## src/rtl/sonar_ping_sequencer.sv

```systemverilog
// sonar_ping_sequencer: one sonar ping per cycle of tx burst, ring-down blanking, ping-pong RAM capture and frame-aligned bank swap
// Ports: clk/nRST system clock and async active-low reset; enable keeps pinging;
//   sample_clk_in ADC strobe (clk domain); vsync_in LCD frame sync (async);
//   tx_p/tx_n complementary transducer drive; wr_en/wr_addr/wr_bank RAM write port;
//   rd_bank display bank; capturing, swap_pulse status; ping_count completed pings.
module sonar_ping_sequencer #(
  parameter int HALF_PERIOD   = 338,
  parameter int TX_CYCLES     = 8,
  parameter int BLANK_SAMPLES = 64,
  parameter int DEPTH         = 2048,
  parameter int ADDR_W        = 11
) (
  input  logic              clk,
  input  logic              nRST,
  input  logic              enable,
  input  logic              sample_clk_in,
  input  logic              vsync_in,
  output logic              tx_p,
  output logic              tx_n,
  output logic              wr_en,
  output logic [ADDR_W-1:0] wr_addr,
  output logic              wr_bank,
  output logic              rd_bank,
  output logic              capturing,
  output logic              swap_pulse,
  output logic [15:0]       ping_count
);
  localparam int PW = $clog2(HALF_PERIOD + 1);
  localparam int HW = $clog2(2 * TX_CYCLES + 1);
  localparam int BW = $clog2(BLANK_SAMPLES + 1);
  typedef enum logic [2:0] {S_IDLE, S_BURST, S_BLANK, S_CAPTURE, S_WAIT} state_t;
  state_t r_state, w_next;
  logic r_smp_d, r_tx_p, r_tx_n, r_wr_en, r_rd_bank, r_swap;
  logic [2:0] r_vs;
  logic [PW-1:0] r_phase;
  logic [HW-1:0] r_half;
  logic [BW-1:0] r_blank;
  logic [ADDR_W-1:0] r_addr, r_wr_addr;
  logic [15:0] r_ping;
  logic w_smp_edge, w_vs_edge, w_half_done, w_burst_done, w_blank_done, w_cap_done, w_swap;
  assign w_smp_edge   = sample_clk_in & ~r_smp_d;
  assign w_vs_edge    = r_vs[1] & ~r_vs[2];
  assign w_half_done  = r_phase == PW'(HALF_PERIOD - 1);
  assign w_burst_done = w_half_done && r_half == HW'(2 * TX_CYCLES - 1);
  assign w_blank_done = w_smp_edge && r_blank == BW'(BLANK_SAMPLES - 1);
  assign w_cap_done   = w_smp_edge && r_addr == ADDR_W'(DEPTH - 1);
  // a frame edge landing on the final write pulse is dropped so the bank never flips under a write
  assign w_swap       = r_state == S_WAIT && w_vs_edge && !r_wr_en;
  always_ff @(posedge clk or negedge nRST)
    if (!nRST) r_state <= S_IDLE;
    else r_state <= w_next;
  always_comb begin
    w_next = r_state;
    case (r_state)
      S_IDLE:    w_next = enable ? S_BURST : S_IDLE;
      S_BURST:   w_next = w_burst_done ? S_BLANK : S_BURST;
      S_BLANK:   w_next = w_blank_done ? S_CAPTURE : S_BLANK;
      S_CAPTURE: w_next = w_cap_done ? S_WAIT : S_CAPTURE;
      S_WAIT:    w_next = w_swap ? (enable ? S_BURST : S_IDLE) : S_WAIT;
      default:   w_next = S_IDLE;
    endcase
  end
  always_ff @(posedge clk or negedge nRST) begin
    if (!nRST) begin
      r_smp_d   <= 1'b0;
      r_vs      <= '0;
      r_tx_p    <= 1'b0;
      r_tx_n    <= 1'b0;
      r_wr_en   <= 1'b0;
      r_rd_bank <= 1'b0;
      r_swap    <= 1'b0;
      r_phase   <= '0;
      r_half    <= '0;
      r_blank   <= '0;
      r_addr    <= '0;
      r_wr_addr <= '0;
      r_ping    <= '0;
    end else begin
      r_smp_d <= sample_clk_in;
      r_vs    <= {r_vs[1:0], vsync_in};
      r_wr_en <= r_state == S_CAPTURE && w_smp_edge;
      r_swap  <= w_swap;
      if (w_swap) begin
        r_rd_bank <= ~r_rd_bank;
        r_ping    <= r_ping + 16'd1;
      end
      if (r_state != S_BURST && w_next == S_BURST) begin
        r_phase <= '0;
        r_half  <= '0;
        r_tx_p  <= 1'b1;
        r_tx_n  <= 1'b0;
      end else if (r_state == S_BURST) begin
        r_phase <= w_half_done ? '0 : r_phase + 1'b1;
        if (w_half_done) begin
          r_half <= r_half + 1'b1;
          r_tx_p <= ~w_burst_done & ~r_tx_p;
          r_tx_n <= ~w_burst_done & r_tx_p;
        end
      end
      if (r_state == S_BURST) r_blank <= '0;
      else if (r_state == S_BLANK && w_smp_edge) r_blank <= r_blank + 1'b1;
      if (r_state == S_BLANK) r_addr <= '0;
      else if (r_state == S_CAPTURE && w_smp_edge) begin
        r_wr_addr <= r_addr;
        r_addr    <= w_cap_done ? '0 : r_addr + 1'b1;
      end
    end
  end
  assign tx_p       = r_tx_p;
  assign tx_n       = r_tx_n;
  assign wr_en      = r_wr_en;
  assign wr_addr    = r_wr_addr;
  assign rd_bank    = r_rd_bank;
  assign wr_bank    = ~r_rd_bank;
  assign capturing  = r_state == S_CAPTURE;
  assign swap_pulse = r_swap;
  assign ping_count = r_ping;
endmodule

```

## config.mk

```make
export PLATFORM = asap7
export DESIGN_NAME = sonar_ping_sequencer
export DESIGN_NICKNAME = d
export VERILOG_FILES = /design/src/rtl/sonar_ping_sequencer.sv
export SDC_FILE = /design/constraint.sdc
export NUM_CORES = 1
export LEC_CHECK = 0
export BUFFER_PORTS_ARGS = -buffer_cell BUFx2_ASAP7_75t_R
export CAP_MARGIN = 20
export CORE_ASPECT_RATIO = 1.1
export CORE_MARGIN = 3
export CORE_UTILIZATION = 60
export CORNER = WC
export CTS_BUF_LIST = BUFx8_ASAP7_75t_R
export DETAILED_ROUTE_END_ITERATION = 10
export GPL_ROUTABILITY_DRIVEN = 0
export PLACE_DENSITY = 0.82
export SYNTH_ARGS = -nofsm -noshare
export SYNTH_HDL_FRONTEND = slang
export SYNTH_SLANG_ARGS = --single-unit
export TNS_END_PERCENT = 30
```

## constraint.sdc

```tcl
# times in ps, capacitances in fF
create_clock -name clk -period 570 [get_ports clk]
set_clock_uncertainty 10 [all_clocks]
set_input_delay 28.5 -clock clk [delete_from_list [all_inputs] [get_ports clk]]
set_output_delay 28.5 -clock clk [all_outputs]
set_load 0.5 [all_outputs]
```

# Word-level counts from Yosys, hierarchy flattened
# Index checks and enable logic that the tools add are counted.
[totals] input_bits=5 out_inout_bits=34 word_cells=78 reg_bits=71
[classes] bitwise=10 n_eq_ne=10 mux=23 n_reduce_logical=16 addsub=5
[ops] cell="11-bit two-way mux" count=3
[ops] cell="9-bit two-way mux" count=3
[ops] cell="16-bit by 1-bit adder with 16-bit output, second input constant" count=1
[ops] cell="5-bit two-way mux" count=3
[ops] cell="3-bit case mux with 5 select lines" count=1
[ops] cell="7-bit two-way mux" count=2
[ops] cell="11-bit by 1-bit adder with 11-bit output, second input constant" count=1
[ops] cell="11-bit == test, second input constant" count=1
[ops] cell="9-bit by 1-bit adder with 9-bit output, second input constant" count=1
[ops] cell="9-bit == test, second input constant" count=1
[ops] cell="1-bit logical AND" count=8
[ops] cell="1-bit two-way mux" count=8
[ops] cell="2-bit nonzero test" count=4
[ops] cell="7-bit by 1-bit adder with 7-bit output, second input constant" count=1
[ops] cell="7-bit by 6-bit == test with 1-bit output, second input constant" count=1
[ops] cell="3-bit by 1-bit == test with 1-bit output, second input constant" count=2
[ops] cell="3-bit by 2-bit == test with 1-bit output, second input constant" count=2
[ops] cell="3-bit two-way mux" count=2
[ops] cell="1-bit inverter" count=6
[ops] cell="5-bit by 1-bit adder with 5-bit output, second input constant" count=1
[ops] cell="5-bit by 4-bit == test with 1-bit output, second input constant" count=1
[ops] cell="1-bit AND" count=4
[ops] cell="2-bit AND reduction" count=2
[ops] cell="3-bit == test, second input constant" count=1
[ops] cell="other kinds (4)" count=4

# Longest topological paths before layout
# Gate-level depths: netlist of the first run.
[logic_depth] word_depth=10 depth_mapped=8 depth_no_buf=5

# Worst setup path after synthesis of the first run
# Ideal clock, no wire load.
[synth_timing] path_kind="register to register" from="reg r_state[1]" to="reg r_ping[12], in the netlist ping_count[12]" required_time_ps=522.8 path_stages_with_launch=8 synth_period_minus_slack_ps=483.9 slack_ps=86.1 setup_time_ps=37.2 t_arrival_ps=436.7 path_buffers=2 path_cell_list="DFFASRHQNx1 -> BUFx12f -> NAND2x2 -> OR5x2 -> OR4x1 -> BUFx6f -> OR5x1 -> XNOR2x1"
[synth_via] elab_chain_cells=3
[synth_lines] element="start, declared" line="32" source="state_t r_state, w_next;"
[synth_lines] element="start signal, assigned" line="51" source="else r_state <= w_next;"
[synth_lines] element="3-bit == test" line="48" source="assign w_swap = r_state == S_WAIT && w_vs_edge && !r_wr_en;"
[synth_lines] element="1-bit logical AND (2 in a row)" line="48"
[synth_lines] element="end signal, assigned" line="85" source="r_ping <= r_ping + 16'd1;"
[synth_lines] element="end, declared" line="39" source="logic [15:0] r_ping;"
# Every way passes these cells.
# A chain may end at the register's enable or synchronous reset.

# Worst setup path after layout of the first run
[layout_timing] from="reg r_state[2]" to="reg r_ping[13], in the netlist ping_count[13]"
# The elaborated chain is that of the path after synthesis.

==> impl_results.md, run 1 <==
- Remaining DRCs: 0
- Global router's overall resource usage: 4.85%
- Combinational group share of total power: between 10% and 20%
- Required time at the endpoint of the critical path: about 610 ps
- Number of global-route vias before repair: roughly 3000
- Number of I/O pins: 39
- Internal reg-to-reg setup slack: between 80 and 90 ps
- Type of element launching the critical path: flop
- Actual transition at the worst max-transition pin: approximately 200 ps
- Cells traversed along the worst timing path: OR5x2, OR4x1, OR5x1, XNOR2x1
- Clock transition at the registers of the reported paths: approximately 23 ps
- Worst slew slack as a fraction of its limit: 37.3%
- Level count of the clock H-tree: 3
- Shortest period the worst path allows: between 400 and 500 ps
- Setup tns final: 0 ps
- Detailed-routing iteration count for the pre-antenna-repair pass: 4
- Post-Route WL: 891 um
- Post-placement setup slack: between 80 and 90 ps
- Critical Path Fanout Max: 9
- Post-detailed-route count of antenna-violating nets: 0
- Final count of hold timing violations: 0
- Critical-path top delay cell: DFFASRHQNx1_ASAP7_75t_R
- Mean area per synthesized cell: 0.153 um2
- Quantity of gates resized following cts: 0
- Class of the tightest hold or removal check: in2async
- Share of post-route cells with drive strength above 1: 31.1%
- Signal arrival time at the worst endpoint: 519 ps
- Leading register cell type out of synthesis: DFFASRHQNx1_ASAP7_75t_R
- Post-Syn Area: slightly above 50 um2
- Layout-stage area growth over the synthesis result: 19.3%
- Cell Area, Placed: 57.4 um2
- Initial standard-cell utilization of the core: about 63%
- Share of the cycle needed by the critical path after routing: 84.7%
- Die Wd: between 10 and 15 um
- Worst Reg-to-Reg Cells: 4
- Clock Tree Buf Depth: 2
- Num rows: 34
- Clk Latency, worst-skew pair: between 70 and 80 ps
- Final critical-path setup slack: slightly below 90 ps
- Unrepaired setup endpoints after global routing: no
- Distinct cells, synth: 27
- Top-count cell post-synth: DFFASRHQNx1_ASAP7_75t_R
- Kind of end point of the critical path: flop
- Sequential share of the synthesized area: a little over half
- Final Slew Violations: 0
- Design area: 60.5 um2
- Result of the run: finished clean
- Maximum operating frequency: about 2100 MHz
- Proportion of total power due to net switching: between 30% and 40%
- Power share of the sequential group: between 30 and 40%
- Num CTS Buffers: 9
- Leakage power of the design: 645 nW
- Number of cells after detailed placement: just under 500
- Average via count per standard cell: around 6.2
- Switching pwr: just under 0.07 mW
- Top-area cell type share of the netlist area: 53.1%
- Count of non-filler cells in the finished layout: approximately 520
- Asr flop ratio synth: between 90% and 100%
- Library cell occupying the most area in the post-synthesis netlist: DFFASRHQNx1_ASAP7_75t_R
- Cell internal pwr: roughly 0.16 mW
- Synth warn: 1
- Total chip power: 0.225 mW
- Delay of the slowest cell on the worst path: ~120 ps
- Total number of vias: approximately 3200
- Ant diodes: 0
- Root Driver: BUFx8_ASAP7_75t_R
- Maximum number of pins on one net before global-route repair: 44
- CORE AREA: 79.8 um2
- Number of nets at the end of the flow: ~450
- Initial DRC count: just over 90
- Top cells by area, synth: DFFASRHQNx1_ASAP7_75t_R 53%, INVx1_ASAP7_75t_R 4.4%, NAND2x1_ASAP7_75t_R 3.8%, OR3x1_ASAP7_75t_R 3.6%, XNOR2x2_ASAP7_75t_R 3.5%
- Overall die height: ~16 um
- CTS tree: done
- Final setup violation count: 0
- Commonest cells in the synthesized netlist: 71 x DFFASRHQNx1_ASAP7_75t_R, 51 x INVx1_ASAP7_75t_R, 22 x NAND2x1_ASAP7_75t_R
- Die area: about 230 um2
- Maximum VDD drop: between 1.5 and 2 mV
- Number of maximum-capacitance violations: 0
- Number of storage elements in the synthesis netlist: between 70 and 80
- Port bufs: 38
- HPWL after DPL: approximately 670 um
- Share of power burned in the clock network: roughly 45%
- Syn Inst Count: 331
- Wire per inst: 1.71 um
- Cell area power density: around 3700 nW/um2
- Path type of the worst setup path: reg2reg
- Grt total ovfl: 0
- Clock sinks: 71
- Wire length of the first global-routing pass: ~1.5 mm
power by group through the flow:
stage	clock network, mW	registers [mW]	logic [mW]
5_1_grt	0.106	0.0889	0.0383
3_3_place_gp	0	0.0896	0.0347
4_1_cts	0.102	0.0881	0.0357
6_report	0.100	0.0882	0.0359
2_1_floorplan	0	0.0885	0.0316
3_5_place_dp	0	0.0898	0.0351
cells in the final DEF (no fill, tap or decap), drive strengths merged, types with 16 or more instances in the layout:
cell type  count
DFFASRHQN     71
OA21          16
INV           55
AND3          19
OR3           21
TIEHI         71
NAND2         23
BUF           63
registers in the layout, summed over array words and instances, names as in the netlist:
signal / count
wr_en: 1
r_vs: 3
r_phase: 9
swap_pulse: 1
r_state: 3
tx_p: 1
r_addr: 11
rd_bank: 1
r_half: 5
r_blank: 7
wr_addr: 11
tx_n: 1
ping_count: 16
r_smp_d: 1
cells by family (layout without fill, tap and decap cells):
family | after synthesis | count (layout) | synth area share, %
DFF | 71 | 71 | 53.1
buffers and inverters | 66 | 118 | 7.22
and+or+nand+nor | 128 | 128 | 23.5
other | 1 | 71 | 0.0863
xor gates and xnor gates | 22 | 22 | 7.05
AOI/OAI and AO/OA | 43 | 43 | 8.98
what timing repair did:
action,in CTS,in global routing
hold endpoints to repair,44,2
setup buffers,0,0
hold buffers,7,1
per-layer routing:
metal	track usage (%)	up-vias	routed length, um
M1	-	1240	-
M2	10.1	1787	310
M3	10.0	164	471
M4	2.30	37	87
M5	1.18	0	22
M6	0	0	0
M7	0	-	0
area by class of cell:
type                            count  area (um2)
Sequential cell                    71        26.9
Multi-Input combinational cell    193        20.0
Fill cell                         422        19.3
Timing Repair Buffer               51        3.75
Tie cell                           71        3.11
Inverter                           51        2.23
Clock buffer                       12        2.10
Tap cell                           68        1.98
Clock inverter                      4       0.335
worst paths after layout:
path                                       end       start
worst max-delay path            ping_count[13]  r_state[2]
worst min-delay path                 r_half[3]        nRST
worst max register to register  ping_count[13]  r_state[2]
worst min register to register         r_vs[1]     r_vs[0]
max in group asynchronous           r_phase[5]        nRST
min in group clk                       r_vs[0]    vsync_in
worst max-delay path: cells and delay by family (launching register included):
| family | cells | cell delay, ps |
|---|---|---|
| xor gates and xnor gates | 1 | 21 |
| and+or+nand+nor | 3 | 304 |
| DFF | 1 | 118 |
per-stage QoR:
stage	utilization [%]	hold slack, ps
2_1_floorplan	-	-9.75
6_report	75.8	14.3
3_5_place_dp	72.0	25.7
5_1_grt	75.8	19.7
3_3_place_gp	72.0	25.4
4_1_cts	75.7	0.547
No activity file was read; power rests on OpenSTA's default activity.
==> inputs of run 2 (changes only) <==
Clock period 570 ps to 500 ps, I/O delays scaled along.
==> impl_results.md, run 2 (synthesis results as in run 1) <==
- Num CTS Buffers: 9
- Ant diodes: 0
- Post-placement setup slack: 38.7 ps
- Required time at the endpoint of the critical path: approximately 540 ps
- Global router's overall resource usage: under 10%
- Shortest period the worst path allows: between 400 and 500 ps
- Critical Path Fanout Max: 6
- Post-detailed-route count of antenna-violating nets: 0
- CTS tree: done
- Worst slew slack as a fraction of its limit: a little over a third
- Worst hold slack after final layout: -1.45 ps
- Setup tns final: 0 ps
- Root Driver: BUFx8_ASAP7_75t_R
- Number of global-route vias before repair: approximately 3100
- Leakage power of the design: about 650 nW
- Quantity of gates resized following cts: 0
- Cell Area, Placed: 58.1 um2
- Kind of end point of the critical path: flop
- Cell area power density: 4080 nW/um2
- Final count of hold timing violations: 5
- Number of flip-flops in the largest register: 16
- CORE AREA: roughly 80 um2
- Final critical-path setup slack: ~34 ps
- Num rows: 34
- Layout-stage area growth over the synthesis result: 20.0%
- Initial standard-cell utilization of the core: between 60 and 70%
- Clock transition at the registers of the reported paths: roughly 24 ps
- Final Slew Violations: 0
- Maximum number of pins on one net before global-route repair: 47
- Final setup violation count: 0
- Detailed-routing iteration count for the pre-antenna-repair pass: 4
- Wire per inst: around 1.7 um
- Share of post-route cells with drive strength above 1: approximately a third
- Violated checks: negative hold slack
- Die Wd: about 15 um
- Internal reg-to-reg setup slack: roughly 34 ps
- Result of the run: finished, violations left
- Post-Route WL: a little over 900 um
- HPWL after DPL: 686 um
- Path type of the worst setup path: reg2reg
- Clock sinks: 71
- Maximum VDD drop: ~1.8 mV
- Share of the cycle needed by the critical path after routing: around 93%
- Maximum operating frequency: ~2100 MHz
- Grt total ovfl: 0
- Total chip power: 0.248 mW
- Wire length of the first global-routing pass: roughly 1.5 mm
- Clock Tree Buf Depth: 2
- Unrepaired setup endpoints after global routing: no
- Final core utilization: between 70% and 80%
- Most used cells in the layout excluding fill and tap cells: 71 x DFFASRHQNx1_ASAP7_75t_R, 71 x TIEHIx1_ASAP7_75t_R, 57 x BUFx2_ASAP7_75t_R
- Total number of vias: between 3000 and 4000
- Clk Latency, worst-skew pair: about 75 ps
- Design area: 60.8 um2
- Overall die height: between 15 and 20 um
- Type of element launching the critical path: flop
- Number of nets at the end of the flow: between 400 and 500
- Count of buffers added by post-CTS timing repair for setup: 0
- Level count of the clock H-tree: 3
- Initial DRC count: 114
- Actual transition at the worst max-transition pin: 206 ps
- Remaining DRCs: 0
- Number of I/O pins: 39
- Port bufs: 38
- Die area: about 230 um2
- Class of the tightest hold or removal check: in2async
- Number of maximum-capacitance violations: 0
- Average via count per standard cell: 6.27
- Signal arrival time at the worst endpoint: around 500 ps
==> run 2: metrics by stage <==
step                instances  hold slack, ps
floorplan                 401           -13.2
global placement          506            21.9
detailed placement        506            22.4
CTS                       528           0.574
global route              528            2.50
finish                    528           -1.45
==> run 2: critical path: stages, from the launching register on <==
cell                     delay [ps]
DFFASRHQNx1_ASAP7_75t_R         100
NAND2x2_ASAP7_75t_R              19
OR5x2_ASAP7_75t_R               104
OR4x1_ASAP7_75t_R                90
BUFx2_ASAP7_75t_R                54
NOR2x1_ASAP7_75t_R               25
OA21x2_ASAP7_75t_R               35
==> run 2: worst paths after layout <==
path / startpoint / end / cells past startpoint
setup / recovery: r_state[1] / ping_count[10] / 6
hold / removal: nRST / r_half[2] / 2
setup reg to reg: r_state[1] / ping_count[10] / 6
hold reg to reg: r_vs[0] / r_vs[1] / 1
max in group asynchronous: nRST / r_blank[5] / 3
min in group clk: vsync_in / r_vs[0] / 4
==> run 2: per-layer routing <==
layer	wire length [um]	GRT usage, %	vias to the layer above
M1	-	-	1255
M2	300	10.0	1850
M3	491	10.7	172
M4	92	1.92	34
M5	20	1.34	0
M6	0	0	0
M7	0	0	-
==> run 2: report_power, final <==
group	switching, mW	internal [mW]
clock network	0.0481	0.0566
registers	0.00675	0.0908
logic	0.0243	0.0210
total	0.0792	0.168
==> run 2: area by class of cell <==
type | instances | area, um2
Timing Repair Buffer | 59 | 4.36
Inverter | 51 | 2.23
Tie cell | 71 | 3.11
Clock buffer | 10 | 1.75
Fill cell | 426 | 19.0
Tap cell | 68 | 1.98
Clock inverter | 5 | 0.408
Multi-Input combinational cell | 193 | 20.0
Sequential cell | 71 | 26.9
==> run 2: what timing repair did <==
action,in CTS,in global routing
setup endpoints to repair,0,0
hold buffers,7,0
endpoints found under the hold margin,47,0
